### src/rtl/video_effects_ctrl_if.sv
`default_nettype none
// ---------------------------------------------------------------------------
// Module   : video_effects_ctrl_if
// Purpose  : Avalon-MM register-bus bundle for video_effects_ctrl
//            (read latency 1)
// Revision : 1.0 - initial release
// ---------------------------------------------------------------------------
interface video_effects_ctrl_if;
  logic [2:0]  address;
  logic        chipselect;
  logic        write;
  logic [31:0] writedata;
  logic        read;
  logic [31:0] readdata;

  modport slave (
    input  address,
    input  chipselect,
    input  write,
    input  writedata,
    input  read,
    output readdata
  );

  modport master (
    output address,
    output chipselect,
    output write,
    output writedata,
    output read,
    input  readdata
  );
endinterface
`default_nettype wire

### src/rtl/video_effects_ctrl.sv
`default_nettype none
// ---------------------------------------------------------------------------
// Module   : video_effects_ctrl
// Purpose  : Shadow/active configuration registers for video_effects with
//            end-of-frame atomic commit, frame counter, frame interrupt and
//            automatic effect-cycling demo mode.
// Revision : 1.0 - initial release
// ---------------------------------------------------------------------------
module video_effects_ctrl #(
  parameter int CNT_W = 16
) (
  input  wire logic               clk,
  input  wire logic               reset_n,
  video_effects_ctrl_if.slave     bus,
  input  wire logic               stream_valid,
  input  wire logic               stream_ready,
  input  wire logic               stream_sop,
  input  wire logic               stream_eop,
  output logic [4:0]              effect,
  output logic [1:0]              effect_delete_rgb,
  output logic [1:0]              effect_quantif_level,
  output logic [15:0]             effect_color_key,
  output logic [15:0]             effect_color_key_threshold,
  output logic [15:0]             effect_color_substitute,
  output logic                    frame_irq
);

  localparam logic [2:0] c_ADDR_CONTROL = 3'd0;
  localparam logic [2:0] c_ADDR_KEY     = 3'd1;
  localparam logic [2:0] c_ADDR_THRESH  = 3'd2;
  localparam logic [2:0] c_ADDR_SUBST   = 3'd3;
  localparam logic [2:0] c_ADDR_COMMIT  = 3'd4;
  localparam logic [2:0] c_ADDR_STATUS  = 3'd5;
  localparam logic [2:0] c_ADDR_PERIOD  = 3'd6;
  localparam logic [2:0] c_LAST_STEP    = 3'd5;

  typedef enum logic [0:0] {
    ST_MANUAL = 1'b0,
    ST_AUTO   = 1'b1
  } state_t;

  // Shadow (software-visible) settings
  logic [4:0]  r_sh_effect;
  logic [1:0]  r_sh_delete;
  logic [1:0]  r_sh_quant;
  logic        r_sh_auto;
  logic        r_sh_irq_en;
  logic [15:0] r_sh_key;
  logic [15:0] r_sh_thresh;
  logic [15:0] r_sh_subst;
  logic [7:0]  r_period;
  logic        r_commit_pending;

  // Active settings driving the datapath
  logic [4:0]  r_act_effect;

  logic [CNT_W-1:0] r_frame_cnt;
  logic [7:0]  r_sub_cnt;
  logic [2:0]  r_step;
  state_t      r_state;
  logic        r_irq;
  logic [31:0] r_readdata;

  logic        w_wr;
  logic        w_rd;
  logic        w_eof;
  logic        w_commit_now;
  logic [7:0]  w_period_eff;
  logic [15:0] w_cnt16;
  logic [4:0]  w_step_pattern;
  logic [31:0] w_rdata;
  state_t      w_state_nxt;
  logic [2:0]  w_step_nxt;
  logic [7:0]  w_sub_nxt;
  logic        w_unused;

  assign w_wr         = bus.chipselect & bus.write;
  assign w_rd         = bus.chipselect & bus.read;
  assign w_eof        = stream_valid & stream_ready & stream_eop;
  // A commit is applied only with the pending flag as it stood before this
  // edge, so a COMMIT write coinciding with eof waits for the next frame.
  assign w_commit_now = w_eof & r_commit_pending;
  assign w_period_eff = (r_period == 8'd0) ? 8'd1 : r_period;
  assign w_cnt16      = 16'(r_frame_cnt);
  assign frame_irq    = r_irq;
  assign bus.readdata = r_readdata;

  // SOP is informational only; upper write-data bits have no storage.
  assign w_unused = ^{stream_sop, bus.writedata[31:18]};

  // Software writes to shadow registers and the PERIOD register
  always_ff @(posedge clk or negedge reset_n) begin
    if (!reset_n) begin
      r_sh_effect <= 5'd0;
      r_sh_delete <= 2'd0;
      r_sh_quant  <= 2'd0;
      r_sh_auto   <= 1'b0;
      r_sh_irq_en <= 1'b0;
      r_sh_key    <= 16'd0;
      r_sh_thresh <= 16'd0;
      r_sh_subst  <= 16'd0;
      r_period    <= 8'd1;
    end else if (w_wr) begin
      case (bus.address)
        c_ADDR_CONTROL: begin
          r_sh_effect <= bus.writedata[4:0];
          r_sh_delete <= bus.writedata[6:5];
          r_sh_quant  <= bus.writedata[8:7];
          r_sh_auto   <= bus.writedata[16];
          r_sh_irq_en <= bus.writedata[17];
        end
        c_ADDR_KEY:    r_sh_key    <= bus.writedata[15:0];
        c_ADDR_THRESH: r_sh_thresh <= bus.writedata[15:0];
        c_ADDR_SUBST:  r_sh_subst  <= bus.writedata[15:0];
        c_ADDR_PERIOD: r_period    <= bus.writedata[7:0];
        default: ;
      endcase
    end
  end

  // Commit request: a new COMMIT write wins over the clear at eof
  always_ff @(posedge clk or negedge reset_n) begin
    if (!reset_n) begin
      r_commit_pending <= 1'b0;
    end else if (w_wr && bus.address == c_ADDR_COMMIT) begin
      r_commit_pending <= 1'b1;
    end else if (w_eof) begin
      r_commit_pending <= 1'b0;
    end
  end

  // Active registers copy the pre-write shadow values at a committing eof
  always_ff @(posedge clk or negedge reset_n) begin
    if (!reset_n) begin
      r_act_effect               <= 5'd0;
      effect_delete_rgb          <= 2'd0;
      effect_quantif_level       <= 2'd0;
      effect_color_key           <= 16'd0;
      effect_color_key_threshold <= 16'd0;
      effect_color_substitute    <= 16'd0;
    end else if (w_commit_now) begin
      r_act_effect               <= r_sh_effect;
      effect_delete_rgb          <= r_sh_delete;
      effect_quantif_level       <= r_sh_quant;
      effect_color_key           <= r_sh_key;
      effect_color_key_threshold <= r_sh_thresh;
      effect_color_substitute    <= r_sh_subst;
    end
  end

  // Free-running frame counter, wraps naturally
  always_ff @(posedge clk or negedge reset_n) begin
    if (!reset_n) begin
      r_frame_cnt <= '0;
    end else if (w_eof) begin
      r_frame_cnt <= r_frame_cnt + CNT_W'(1);
    end
  end

  // Frame interrupt: set at eof has priority over a software clear
  always_ff @(posedge clk or negedge reset_n) begin
    if (!reset_n) begin
      r_irq <= 1'b0;
    end else if (w_eof && r_sh_irq_en) begin
      r_irq <= 1'b1;
    end else if (w_wr && bus.address == c_ADDR_STATUS && bus.writedata[16]) begin
      r_irq <= 1'b0;
    end
  end

  // Mode state, auto step index and frame sub-counter registers
  always_ff @(posedge clk or negedge reset_n) begin
    if (!reset_n) begin
      r_state   <= ST_MANUAL;
      r_step    <= 3'd0;
      r_sub_cnt <= 8'd0;
    end else begin
      r_state   <= w_state_nxt;
      r_step    <= w_step_nxt;
      r_sub_cnt <= w_sub_nxt;
    end
  end

  // One-hot walking pattern for the demo sequence, ending in all-off
  always_comb begin
    w_step_pattern = 5'b00000;
    case (r_step)
      3'd0: w_step_pattern = 5'b00001;
      3'd1: w_step_pattern = 5'b00010;
      3'd2: w_step_pattern = 5'b00100;
      3'd3: w_step_pattern = 5'b01000;
      3'd4: w_step_pattern = 5'b10000;
      default: w_step_pattern = 5'b00000;
    endcase
  end

  // Mode transitions, auto stepping and effect output selection
  always_comb begin
    w_state_nxt = r_state;
    w_step_nxt  = r_step;
    w_sub_nxt   = r_sub_cnt;
    effect      = r_act_effect;
    case (r_state)
      ST_MANUAL: begin
        if (w_commit_now && r_sh_auto) begin
          w_state_nxt = ST_AUTO;
          w_step_nxt  = 3'd0;
          w_sub_nxt   = 8'd0;
        end
      end
      ST_AUTO: begin
        effect = w_step_pattern;
        if (w_commit_now && !r_sh_auto) begin
          w_state_nxt = ST_MANUAL;
          w_step_nxt  = 3'd0;
          w_sub_nxt   = 8'd0;
        end else if (w_eof) begin
          // >= keeps the counter bounded if PERIOD is lowered mid-count
          if ({1'b0, r_sub_cnt} + 9'd1 >= {1'b0, w_period_eff}) begin
            w_sub_nxt  = 8'd0;
            w_step_nxt = (r_step >= c_LAST_STEP) ? 3'd0 : r_step + 3'd1;
          end else begin
            w_sub_nxt = r_sub_cnt + 8'd1;
          end
        end
      end
    endcase
  end

  // Read-data multiplexer; reserved bits and unmapped addresses read 0
  always_comb begin
    w_rdata = 32'd0;
    case (bus.address)
      c_ADDR_CONTROL: w_rdata = {14'd0, r_sh_irq_en, r_sh_auto, 7'd0,
                                 r_sh_quant, r_sh_delete, r_sh_effect};
      c_ADDR_KEY:     w_rdata = {16'd0, r_sh_key};
      c_ADDR_THRESH:  w_rdata = {16'd0, r_sh_thresh};
      c_ADDR_SUBST:   w_rdata = {16'd0, r_sh_subst};
      c_ADDR_COMMIT:  w_rdata = {31'd0, r_commit_pending};
      c_ADDR_STATUS:  w_rdata = {15'd0, r_irq, w_cnt16};
      c_ADDR_PERIOD:  w_rdata = {24'd0, r_period};
      default:        w_rdata = 32'd0;
    endcase
  end

  // Registered read data, one cycle after the read strobe
  always_ff @(posedge clk or negedge reset_n) begin
    if (!reset_n) begin
      r_readdata <= 32'd0;
    end else if (w_rd) begin
      r_readdata <= w_rdata;
    end
  end

endmodule
`default_nettype wire

### src/flat_wrapper.sv
// flat-port wrapper written by rule: the top's interface ports become plain ports
module video_effects_ctrl_flat 
#(
  parameter int CNT_W = 16
)
  (clk, reset_n, stream_valid, stream_ready, stream_sop, stream_eop, effect, effect_delete_rgb, effect_quantif_level, effect_color_key, effect_color_key_threshold, effect_color_substitute, frame_irq, bus_address, bus_chipselect, bus_write, bus_writedata, bus_read, bus_readdata);
  video_effects_ctrl_if bus_i ();
  input  wire logic clk;
  input  wire logic reset_n;
  input  wire logic stream_valid;
  input  wire logic stream_ready;
  input  wire logic stream_sop;
  input  wire logic stream_eop;
  output logic [4:0] effect;
  output logic [1:0] effect_delete_rgb;
  output logic [1:0] effect_quantif_level;
  output logic [15:0] effect_color_key;
  output logic [15:0] effect_color_key_threshold;
  output logic [15:0] effect_color_substitute;
  output logic frame_irq;
  input wire logic [$bits(bus_i.address)-1:0] bus_address;
  input wire logic [$bits(bus_i.chipselect)-1:0] bus_chipselect;
  input wire logic [$bits(bus_i.write)-1:0] bus_write;
  input wire logic [$bits(bus_i.writedata)-1:0] bus_writedata;
  input wire logic [$bits(bus_i.read)-1:0] bus_read;
  output wire logic [$bits(bus_i.readdata)-1:0] bus_readdata;
  assign bus_i.address = bus_address;
  assign bus_i.chipselect = bus_chipselect;
  assign bus_i.write = bus_write;
  assign bus_i.writedata = bus_writedata;
  assign bus_i.read = bus_read;
  assign bus_readdata = bus_i.readdata;
  video_effects_ctrl #(.CNT_W(CNT_W)) u_core (.clk(clk), .reset_n(reset_n), .bus(bus_i), .stream_valid(stream_valid), .stream_ready(stream_ready), .stream_sop(stream_sop), .stream_eop(stream_eop), .effect(effect), .effect_delete_rgb(effect_delete_rgb), .effect_quantif_level(effect_quantif_level), .effect_color_key(effect_color_key), .effect_color_key_threshold(effect_color_key_threshold), .effect_color_substitute(effect_color_substitute), .frame_irq(frame_irq));
endmodule
### config.mk
export PLATFORM = ihp-sg13g2
export DESIGN_NAME = video_effects_ctrl_flat
export DESIGN_NICKNAME = d
export VERILOG_FILES = /design/src/rtl/video_effects_ctrl_if.sv /design/src/rtl/video_effects_ctrl.sv /design/src/flat_wrapper.sv
export SDC_FILE = /design/constraint.sdc
export NUM_CORES = 1
export LEC_CHECK = 0
export BUFFER_PORTS_ARGS = -buffer_cell sg13g2_buf_2
export CAP_MARGIN = 20
export CORE_UTILIZATION = 45
export DETAILED_ROUTE_END_ITERATION = 10
export HOLD_SLACK_MARGIN = 0.06
export PLACE_DENSITY = 0.75
export SYNTH_ARGS = -nofsm -noshare
export SYNTH_HDL_FRONTEND = slang
export SYNTH_SLANG_ARGS = --single-unit
### constraint.sdc
create_clock -name clk -period 3.6 [get_ports clk]
set_input_delay 0.18 -clock clk [delete_from_list [all_inputs] [get_ports clk]]
set_output_delay 0.18 -clock clk [all_outputs]
set_load 0.02 [all_outputs]
; ---- Yosys cells after proc, flatten, opt, wreduce, memory -nomap -nowiden
; Index checks and enable logic that the tools add are counted.
; W data, S select, Z words.
[op_classes]
n_addsub = 4
multipliers = 0
div_mod_pow = 0
order_cmp = 2
eq_ne = 13
n_shift = 0
muxes = 22
n_bitwise = 6
n_reduce_logical = 19
[ops]
columns = op, n
row1 = $pmux W18 S7, 1
row2 = $mux W8, 5
row3 = $pmux W5 S5, 1
row4 = $add A16 B1 Y16 const B, 1
row5 = $pmux W8 S2, 1
row6 = $mux W3, 5
row7 = $eq A3 B2 Y1 const B, 4
row8 = $eq A3 B3 Y1 const B, 4
row9 = $reduce_and A2 Y1, 6
row10 = $add A8 B1 Y9 const B, 1
row11 = $ge A9 B8 Y1, 1
row12 = $add A8 B1 Y8 const B, 1
row13 = $logic_not A8 Y1, 1
row14 = $eq A3 B1 Y1 const B, 2
row15 = $logic_and A1 B1 Y1, 6
row16 = $logic_not A3 Y1, 2
row17 = $mux W1, 6
row18 = $ne A3 B3 Y1 const B, 2
row19 = $pmux W3 S2, 1
row20 = $and A1 B1 Y1, 5
row21 = $mux W5, 1
row22 = $reduce_bool A2 Y1, 2
row23 = $add A3 B1 Y3 const B, 1
row24 = $ge A3 B3 Y1 const B, 1
row25 = other kinds (5), 5
[totals]
reg_bits = 186
latchBits = 0
ramBits = 0
romBits = 0
input_bits = 44
out_inout_bits = 90
n_memories = 0

; ---- Logic depth before layout (Yosys ltp)
; Gate-level depths: netlist of the first run.
[depth]
word_depth = 7
mapped_depth = 12
depth_no_buf = 7

; ---- Worst setup path after synthesis of the first run
; Ideal clock, no wire load.
[synth_path]
path_type = flip-flop to flip-flop
start = reg u_core.r_sub_cnt[0]
end = reg u_core.r_sub_cnt[4]
t_arrival_ns = 1.455
t_required_ns = 3.473
slack_ns = 2.017
stages_incl_launch_ff = 12
n_path_buf = 4
period_less_slack_ns = 1.583
cell_sequence = dfrbpq_1 buf_16 and3_1 buf_2 mux2_1 and4_1 or4_1 a221oi_1 buf_8 buf_16 nand4_1 o21ai_1
[synth_via]
elab_chain_len = 6
[synth_rtl]
columns = element, line_no
row1 = from (decl), video_effects_ctrl.sv:58  ; logic [7:0] r_sub_cnt;
row2 = from (signal assigned), video_effects_ctrl.sv:180  ; r_sub_cnt <= w_sub_nxt;
row3 = $add A8 B1 Y9, video_effects_ctrl.sv:219  ; if ({1'b0, r_sub_cnt} + 9'd1 >= {1'b0, w_period_eff}) begin
row4 = $ge A9 B8 Y1, video_effects_ctrl.sv:219
row5 = $mux W8 *, video_effects_ctrl.sv:219
row6 = $mux W8 *, video_effects_ctrl.sv:217  ; end else if (w_eof) begin
row7 = $mux W8 *, video_effects_ctrl.sv:213  ; if (w_commit_now && !r_sh_auto) begin
row8 = $pmux W8 S2 *, video_effects_ctrl.sv:203  ; case (r_state)
; Mark *: on every way between the ends. The rest lies on a longest branch, timed or not. The select of a mux whose other input is x is not followed.
; A chain may end at the register's enable or synchronous reset.

; ---- Worst setup path in the final report of the first run
[layout_path]
start = reg u_core.r_sub_cnt[0]
end = reg u_core.r_sub_cnt[3]
; The elaborated chain is that of the path after synthesis.

==> run summary, run 1 <==
Fin Setup TNS: 0 ns
clock buffer depth: 3
CP required: 3.84 ns
violated checks: fanout limit
Yosys Warn Count: 1
Worst Hold Path EP: u_core.r_sh_thresh[7]$_DFFE_PN0P_
post-route ant nets: 0
Fin. Hold Viols: 0
Mean Syn Cell Area: 22.32 sq um
die extent in x: 214.0 um
Final setup violation count: 0
share of cells above drive strength 1: 18.33%
via count: 5284
worst-skew pair later-pin latency: 0.37 ns
CTS resizes: 0
diode count: 0
Worst-path clk slew: 0.03 ns
# DRC: 0
HP Class: in2reg
WL/cell: 31.86 um
Reg2Reg Depth: 9
Pre-Repair DR Iteration Count: 4
Vias/cell: 6.209
I/O pins: 134
GPL Wtd Cong: 0.5212
global route overflow: 0
fill count: 1567
htree depth: 5
leakage power: 0.9993 uW
status: finished, violations left
Critical Path AT: 2.20 ns
Worst Hold Depth: 3
largest net degree at the start of global routing: 17
1st-iter DRT viols: 289
first-pass GRT wire length: 41.49 mm
Cells after DPL: 769
pwr/cell area: 373.8 nW/um^2
GRT Total Usage: 7.976%
post-layout util: 55.50%
Worst-Margin Slew: 0.5883 ns
port buffer count: 104
post-synth top area share: 58.43%
Worst VDD drop: 3876 uV
Num CTS Buffers: 49
Primary FF master, synth: dfrbpq_1
Synth Register Bits: 172
post-route clock period utilization: 54.36%
CP cell instances: buf_1 > and3_1 > mux2_1 > and4_1 > or4_1 > a221oi_1 > buf_1 > nand4_1 > o21ai_1
most frequent cell on the critical path: buf_1
Reg-to-Reg End: u_core.r_sub_cnt[3]$_DFFE_PN0P_
chip height: 214.0 um
Post-Synthesis Cells: 646
crit path kind: reg2reg
Slew Viols, Final: 0
Crit Reg-Reg Startpoint: u_core.r_sub_cnt[0]$_DFFE_PN0P_
effective utilization at floorplan: 46.45%
Synth area leader: dfrbpq_1
CP startpoint kind: flop
Layout area overhead: 19.49%
Worst slew margin: 76.54%
clk_skew: 0.009419 ns
pins over their fanout limit: 1
Min Hold Slack: 0.1300 ns
Distinct cells, synth: 35
min-delay src: bus_address[0]
vias in the first global route: 5760
CTS tree: built
top post-synthesis cells by area: dfrbpq_1, mux2_1, buf_1
Std-Cell Rows: 46
CP Capture Type: flop
dpl hpwl: 20.49 mm
crit path max-delay cell type: a221oi_1
drt total wl: 27.11 mm
full die area: 45800 sq um
Final #Nets: 885
initial antenna violation count: 0
RSZ-0062 raised after global routing: false
Synth Cell Area: 14420 sq um
CP Max Fanout: 8
fmax: 511.0 MHz
CTS Sinks: 172
total core area: 31050 sq um
reg2reg setup slack: 1.64 ns
minimum clock period: 1.957 ns
max_cap viols: 0
Root Buffer: buf_8
Finished Layout Cells: 851
register area share after synthesis: 58.43%
Slowest Stage Delay on Critical Path: 0.30 ns
Tapcells: 0
[report_power, final]
| group | internal (uW) | switching [uW] | total, uW |
|---|---|---|---|
| clock | 1330 | 619 | 1950 |
| sequential | 3250 | 247 | 3500 |
| combinational | 500 | 490 | 991 |
| total | 5080 | 1360 | 6440 |
[worst max path at each step]
| stage | slack (ns) | cells past startpoint | from | end |
|---|---|---|---|---|
| 2_1_floorplan | 2.02 | 11 | u_core.r_sub_cnt[0]$_DFFE_PN0P_ | u_core.r_sub_cnt[4]$_DFFE_PN0P_ |
| 3_3_place_gp | 1.68 | 9 | u_core.r_sub_cnt[0]$_DFFE_PN0P_ | u_core.r_step[0]$_DFFE_PN0P_ |
| 3_5_place_dp | 1.65 | 9 | u_core.r_sub_cnt[0]$_DFFE_PN0P_ | u_core.r_sub_cnt[3]$_DFFE_PN0P_ |
| 4_1_cts | 1.63 | 9 | u_core.r_sub_cnt[0]$_DFFE_PN0P_ | u_core.r_sub_cnt[3]$_DFFE_PN0P_ |
| 5_1_grt | 1.51 | 9 | u_core.r_sub_cnt[0]$_DFFE_PN0P_ | u_core.r_sub_cnt[3]$_DFFE_PN0P_ |
| 6_report | 1.64 | 9 | u_core.r_sub_cnt[0]$_DFFE_PN0P_ | u_core.r_sub_cnt[3]$_DFFE_PN0P_ |
[synthesized netlist by cell type (2+ instances only)]
cell type,number
dfrbpq_1,172
mux2_1,162
buf_1,50
o21ai_1,31
nand2_1,25
nand3_1,24
a22oi_1,23
a21oi_1,19
inv_1,19
nor2_1,18
xnor2_1,17
nor3_1,16
nand4_1,7
a221oi_1,5
and2_1,5
buf_4,5
or2_1,5
and3_1,4
and4_1,4
buf_8,4
nand2b_1,4
a21o_1,3
buf_2,3
nand3b_1,3
nor2b_1,3
nor4_1,3
xor2_1,3
buf_16,2
[critical path: cells and delay by family (launching register included)]
kind                   cells  cell delay (ns)
DFF                        1             0.19
muxes                      1             0.19
and+or+nand+nor            4             0.68
buffers and inverters      2             0.41
AOI/OAI and AO/OA          2             0.36
[routing by layer]
metal / wire length, um / GRT usage [%] / vias to the layer above / part of all wire (%)
Metal1: - / - / 2811 / -
Metal2: 14820 / 20.01 / 2360 / 55
Metal3: 11350 / 12.30 / 113 / 42
Metal5: 0 / 0 / - / 0
Metal4: 939 / 0.4147 / 0 / 3.5
[cell type report]
type | instances | area (sq um) | area share, %
clock buffers | 49 | 1504 | 8.729
clock inverters | 12 | 65.32 | 0.3791
inverters | 19 | 103.4 | 0.6002
multi-input cells | 390 | 5236 | 30.39
flip-flops and latches | 172 | 8426 | 48.90
tie cells | 14 | 101.6 | 0.5897
repair buffers | 195 | 1794 | 10.41
[layout by cell type (no fill, tap or decap), types with 7 or more instances in the layout]
cell type and instances:
nor2_1 18, buf_16 16, nand2_1 25, inv_1 31
nor3_1 16, a21oi_1 19, a22oi_1 23, dfrbpq_1 172
o21ai_1 31, buf_1 70, buf_2 104, dlygate4sd3_1 21
nand4_1 7, buf_8 33, tielo 14, xnor2_1 17
nand3_1 24, mux2_1 162
[stage by stage]
stage,worst slack [ns],instance area (sq um),power (uW)
2_1_floorplan,2.017,14520,4163
3_3_place_gp,1.683,15320,4478
3_5_place_dp,1.649,15320,4504
4_1_cts,1.628,17230,6470
5_1_grt,1.506,17230,6680
6_report,1.643,17230,6440
[registers in the layout, summed over array words and instances, names as in the netlist, 3 cells and up]
signal                             flops
u_core.r_sh_thresh                    16
u_core.effect_color_key               16
u_core.r_step                          3
u_core.r_sub_cnt                       8
u_core.r_sh_key                       16
u_core.r_sh_subst                     16
u_core.r_frame_cnt                    16
u_core.r_act_effect                    5
u_core.effect_color_key_threshold     16
u_core.bus.readdata                   18
u_core.effect_color_substitute        16
u_core.r_sh_effect                     5
u_core.r_period                        8
[cells by family (layout without fill, tap and decap cells)]
kind of cell	count (synthesis)	in the layout	synth area share (%)
xor gates and xnor gates	20	20	2.013
DFF	172	172	58.43
other	1	14	0.05033
and+or+nand+nor	126	126	8.002
buffers and inverters	83	275	5.209
AOI/OAI and AO/OA	81	81	5.644
muxes	163	163	20.65
[what timing repair did]
item                                   CTS  global route
endpoints found under the hold margin   66             0
setup buffers                            0             0
hold buffers                            21             0
Note: power is estimated with default switching activity, not from simulation.
==> inputs of run 2 (changes only) <==
--- a/config.mk
+++ b/config.mk
@@ -5,12 +5,13 @@
 export SDC_FILE = /design/constraint.sdc
 export NUM_CORES = 1
 export LEC_CHECK = 0
+export ABC_AREA = 1
 export BUFFER_PORTS_ARGS = -buffer_cell sg13g2_buf_2
 export CAP_MARGIN = 20
 export CORE_UTILIZATION = 45
 export DETAILED_ROUTE_END_ITERATION = 10
 export HOLD_SLACK_MARGIN = 0.06
-export PLACE_DENSITY = 0.75
+export PLACE_DENSITY = 0.79
 export SYNTH_ARGS = -nofsm -noshare
 export SYNTH_HDL_FRONTEND = slang
 export SYNTH_SLANG_ARGS = --single-unit
==> constraint.sdc (replaced) <==
create_clock -name clk -period 1.74 [get_ports clk]
set_input_delay 0.087 -clock clk [delete_from_list [all_inputs] [get_ports clk]]
set_output_delay 0.087 -clock clk [all_outputs]
set_load 0.02 [all_outputs]
==> run summary, run 2 <==
Synth area leader: dfrbpq_1
Primary FF master, synth: dfrbpq_1
Root Buffer: buf_8
CP Capture Type: flop
simple-gate share of the synthesized area: 12.13%
fmax: 628.9 MHz
dpl hpwl: 20.83 mm
Worst-Margin Slew: 0.3612 ns
via count: 5847
register area share after synthesis: 62.10%
Cells after DPL: 877
Worst-path clk slew: 0.03 ns
initial antenna violation count: 0
CTS Sinks: 172
clock buffer depth: 3
Synth Cell Area: 13570 sq um
proportion of synthesized area in mux cells: 6.953%
top post-synthesis cells by area: dfrbpq_1, mux2_1, nand2_1
GPL Wtd Cong: 0.5042
die extent in x: 208.7 um
effective utilization at floorplan: 46.04%
Commonest cells post-synth: dfrbpq_1, nand2_1, o21ai_1, inv_1, mux2_1
Distinct cells, synth: 24
Post-Synthesis Cells: 727
share of cells above drive strength 1: 17.29%
count leader, synth: dfrbpq_1
Vias/cell: 6.053
Mean Syn Cell Area: 18.67 sq um
port buffer count: 104
violated checks: fanout limit
drt total wl: 27.88 mm
post-route clock period utilization: 91.39%
GRT Total Usage: 8.565%
CP startpoint kind: flop
vias in the first global route: 6154
Pre-Repair DR Iteration Count: 4
Std-Cell Rows: 45
Critical Path AT: 1.86 ns
Finished Layout Cells: 966
global route overflow: 0
Final setup violation count: 0
diode count: 0
register area: 8426 sq um
Synth Register Bits: 172
Layout area overhead: 24.29%
post-synth top area share: 62.10%
Worst Hold Depth: 4
Fin Setup TNS: 0 ns
Reg2Reg Depth: 13
post-route ant nets: 0
fill count: 1494
minimum clock period: 1.590 ns
Worst slew margin: 85.60%
most frequent cells in the layout: dfrbpq_1, nand2_1, buf_2, o21ai_1, inv_1
Num CTS Buffers: 49
worst-skew pair later-pin latency: 0.38 ns
Tapcells: 0
Fin. Hold Viols: 0
HP Class: in2reg
Final #Nets: 1000
largest net degree at the start of global routing: 17
full die area: 43530 sq um
most common cell after layout, fill and taps aside: dfrbpq_1
multi-input logic area: 4414 sq um
htree depth: 5
Slew Viols, Final: 0
first-pass GRT wire length: 42.18 mm
pins over their fanout limit: 1
max FFs per register: 18
crit path kind: reg2reg
WL/cell: 28.86 um
status: finished, violations left
chip height: 208.7 um
CTS tree: built
post-synthesis compound-gate area fraction: 11.92%
Yosys Warn Count: 1
XOR/XNOR Fraction of Synth Area: 1.498%
largest family of logic cells by synthesized area: simple AND/OR/NAND/NOR gates
leakage power: 0.9140 uW
Worst VDD drop: 25400 uV
max_cap viols: 0
Total Power: 12980 uW
CP Max Fanout: 8
CP required: 2.01 ns
# DRC: 0
clk_skew: 0.02268 ns
I/O pins: 134
pwr/cell area: 769.7 nW/um^2
total core area: 29470 sq um
post-layout util: 57.22%
1st-iter DRT viols: 362
-- run 2: cell types whose count changed in the layout (fill, tap and decap cells not counted), moves of 13 or more --
cell	previous run	this run
nand2_1	25	123
nor2_1	18	34
a21oi_1	19	33
o21ai_1	31	87
inv_1	31	79
mux2_1	162	52
nor3_1	16	3
-- run 2: per-layer routing --
metal	GRT usage (%)	up-vias	routed length (um)
Metal1	-	3041	-
Metal2	19.95	2675	13790
Metal3	14.77	129	13350
Metal4	0	2	713
Metal5	0	-	23
-- run 2: layout make-up --
type / instances / area share (%)
clock buffer: 49 / 8.918
clock inverter: 12 / 0.3873
inverter: 67 / 2.162
multi-input combinational: 439 / 26.17
sequential: 172 / 49.96
tie: 14 / 0.6024
timing repair buffer: 213 / 11.80
-- run 2: report_power, final --
group          internal, uW  switching, uW  total, uW
Sequential             6660            457       7120
Clock                  2750           1290       4040
Combinational           812           1020       1830
Total                 10200           2760      13000
-- run 2: final timing paths --
path / start / slack [ns] / to
min in group asynchronous: reset_n / 0.09 / u_core.r_frame_cnt[15]$_DFFE_PN0P_
worst min register to register: u_core.r_sub_cnt[7]$_DFFE_PN0P_ / 0.29 / u_core.r_sub_cnt[7]$_DFFE_PN0P_
max in group asynchronous: reset_n / 1.17 / u_core.bus.readdata[16]$_DFFE_PN0P_
worst max-delay path: u_core.r_sub_cnt[1]$_DFFE_PN0P_ / 0.15 / u_core.r_step[0]$_DFFE_PN0P_
worst min-delay path: stream_valid / 0.07 / u_core.r_frame_cnt[0]$_DFFE_PN0P_
worst max register to register: u_core.r_sub_cnt[1]$_DFFE_PN0P_ / 0.15 / u_core.r_step[0]$_DFFE_PN0P_
-- run 2: per-stage QoR --
step | worst slack, ns | hold slack, ns | instance area [sq um]
2_1_floorplan | 0.3670 | 0.1592 | 13660
3_3_place_gp | 0.1747 | 0.2316 | 14860
3_5_place_dp | 0.1039 | 0.2360 | 14860
4_1_cts | 0.1088 | 0.06948 | 16820
5_1_grt | -0.009689 | 0.06148 | 16870
6_report | 0.1499 | 0.06638 | 16870
-- run 2: kinds of logic after synthesis --
group	count (synthesis)
and+or+nand+nor	210
other	1
AOI/OAI and AO/OA	163
muxes	52
buffers and inverters	115
xor gates and xnor gates	14
DFF	172
-- run 2: timing repair --
action                     in CTS  in global routing
gates resized for setup         0                  1
hold endpoints to repair       72                  0
setup endpoints to repair       0                  4
setup buffers                   0                  4
hold buffers                   24                  0
-- run 2: worst max-delay path, cell delays in order, from the launching register on --
cell      delay [ns]
dfrbpq_1        0.25
nand3_1         0.15
nor2_2          0.11
nand3_1         0.10
buf_4           0.10
xnor2_1         0.12
nor2_1          0.06
a21oi_1         0.08
nand2_1         0.06
nand2_1         0.10
buf_4           0.15
nand2_1         0.09
nand2_1         0.05
nand2_1         0.04
==> inputs of run 3 (changes only) <==
--- a/config.mk
+++ b/config.mk
@@ -11,7 +11,7 @@
 export CORE_UTILIZATION = 45
 export DETAILED_ROUTE_END_ITERATION = 10
 export HOLD_SLACK_MARGIN = 0.06
-export PLACE_DENSITY = 0.79
+export PLACE_DENSITY = 0.76
 export SYNTH_ARGS = -nofsm -noshare
 export SYNTH_HDL_FRONTEND = slang
 export SYNTH_SLANG_ARGS = --single-unit
==> constraint.sdc (replaced) <==
create_clock -name clk -period 1.9 [get_ports clk]
set_input_delay 0.095 -clock clk [delete_from_list [all_inputs] [get_ports clk]]
set_output_delay 0.095 -clock clk [all_outputs]
set_load 0.02 [all_outputs]
==> run summary, run 3 (same netlist as run 2, synthesis figures left out) <==
worst-skew pair later-pin latency: 0.37 ns
vias in the first global route: 6096
via count: 5828
Tapcells: 0
Worst slew margin: 87.96%
worst setup margin: 0.2268 ns
htree depth: 5
GPL Wtd Cong: 0.5134
dpl hpwl: 20.94 mm
minimum clock period: 1.673 ns
Slowest Stage Delay on Critical Path: 0.24 ns
violated checks: fanout limit
CP Max Fanout: 7
Pint: 9352 uW
Placement Cell Area: 14840 sq um
most common cell after layout, fill and taps aside: dfrbpq_1
full die area: 43530 sq um
drt total wl: 27.61 mm
port buffer count: 104
# DRC: 0
status: finished, violations left
CP Capture Type: flop
Slew Viols, Final: 0
switching power: 2513 uW
CTS Sinks: 172
Worst Hold Depth: 4
RSZ-0062 raised after global routing: false
most frequent cells in the layout: dfrbpq_1, nand2_1, buf_2, o21ai_1, inv_1
die extent in x: 208.7 um
Worst VDD drop: 5997 uV
1st-iter DRT viols: 283
GRT Total Usage: 8.608%
pre-CTS setup slack: 0.2309 ns
CP required: 2.13 ns
combinational power share: 14.0%
Std-Cell Rows: 45
I/O pins: 134
clock power share: 31.1%
Worst-Margin Slew: 0.3019 ns
HP Class: in2reg
Pre-Repair DR Iteration Count: 4
switch share: 21.18%
Final #Nets: 1000
CTS Hold Bufs: 28
Post-CTS Setup Repair Bufs: 0
Num CTS Buffers: 49
CP startpoint kind: flop
chip height: 208.7 um
pwr/cell area: 703.4 nW/um^2
post-route ant nets: 0
CP cell instances: nand3_1 > nor2_1 > nand3_1 > xnor2_1 > a21oi_1 > nand2_1 > nand2_1 > nand2_1 > buf_1 > o21ai_1
largest net degree at the start of global routing: 17
Layout area overhead: 24.32%
Reg2Reg Depth: 10
pins over their fanout limit: 1
leakage power: 0.9147 uW
Fin Setup TNS: 0 ns
CTS tree: built
fmax: 597.7 MHz
max_cap viols: 0
clock buffer depth: 3
total core area: 29470 sq um
Fin. Hold Viols: 0
WL/cell: 28.58 um
post-route clock period utilization: 88.06%
crit path kind: reg2reg
CTS resizes: 0
first-pass GRT wire length: 42.45 mm
global route overflow: 0
diode count: 0
clk_skew: 0.01169 ns
initial antenna violation count: 0
Final setup violation count: 0
design area: 16870 sq um
Root Buffer: buf_8
max FFs per register: 18
share of cells above drive strength 1: 16.77%
crit path max-delay cell type: dfrbpq_1
Worst-path clk slew: 0.03 ns
effective utilization at floorplan: 46.04%
Critical Path AT: 1.90 ns
part of the power in registers: 54.9%
Vias/cell: 6.033
most frequent cell on the critical path: nand2_1
==> run 3: changes by cell type in the layout (fill, tap and decap cells not counted), sizes merged <==
cell | before | now
buf | 238 | 234
dlygate4sd3 | 24 | 28
==> run 3: power groups by stage <==
stage	sequential, uW	combinational [uW]	clock (uW)
final	6510	1660	3690
after global routing	6600	1830	3870
after CTS	6530	1690	3710
after detailed placement	6550	1640	0
after global placement	6540	1610	0
after floorplan	6660	763	0
==> run 3: critical path: cells and delay by family (launching register included) <==
kind | cells | cell delay, ns
flops | 1 | 0.24
buf+inv | 1 | 0.18
simple gates | 6 | 0.75
compound gates | 2 | 0.21
xor+xnor | 1 | 0.17
==> run 3: metal layers <==
metal | vias up | track usage, % | routed length [um] | share of wire [%]
Metal2 | 2650 | 20.45 | 13780 | 50
Metal3 | 139 | 14.49 | 12930 | 47
Metal4 | 4 | 0.05110 | 843 | 3.1
Metal1 | 3035 | - | - | -
Metal5 | - | 0 | 60 | 0.22
==> run 3: cell type report <==
cell class | instances | area, sq um
Tie cell | 14 | 101.6
Multi-Input combinational cell | 439 | 4411
Inverter | 67 | 364.7
Fill cell | 1495 | 12600
Clock buffer | 49 | 1504
Sequential cell | 172 | 8426
Timing Repair Buffer | 213 | 1998
Clock inverter | 12 | 65.32
==> run 3: path summary, 6_finish.rpt <==
| check | startpoint | endpoint | slack, ns |
|---|---|---|---|
| max | u_core.r_sub_cnt[0]$_DFFE_PN0P_ | u_core.r_sub_cnt[3]$_DFFE_PN0P_ | 0.23 |
| min | stream_eop | u_core.r_frame_cnt[2]$_DFFE_PN0P_ | 0.08 |
| max reg2reg | u_core.r_sub_cnt[0]$_DFFE_PN0P_ | u_core.r_sub_cnt[3]$_DFFE_PN0P_ | 0.23 |
| min reg2reg | u_core.r_frame_cnt[15]$_DFFE_PN0P_ | u_core.r_frame_cnt[15]$_DFFE_PN0P_ | 0.29 |
| max in group asynchronous | reset_n | u_core.effect_color_key[3]$_DFFE_PN0P_ | 0.93 |
| min in group asynchronous | reset_n | u_core.r_sh_subst[10]$_DFFE_PN0P_ | 0.35 |
==> run 3: per-stage QoR <==
step	utilization, %	std cells	hold WS (ns)	total power [uW]
2_1_floorplan	-	740	0.1672	7422
3_3_place_gp	50.36	877	0.2369	8148
3_5_place_dp	50.36	877	0.2509	8194
4_1_cts	57.24	966	0.06252	11920
5_1_grt	57.24	966	0.09488	12310
6_report	57.24	966	0.07693	11870
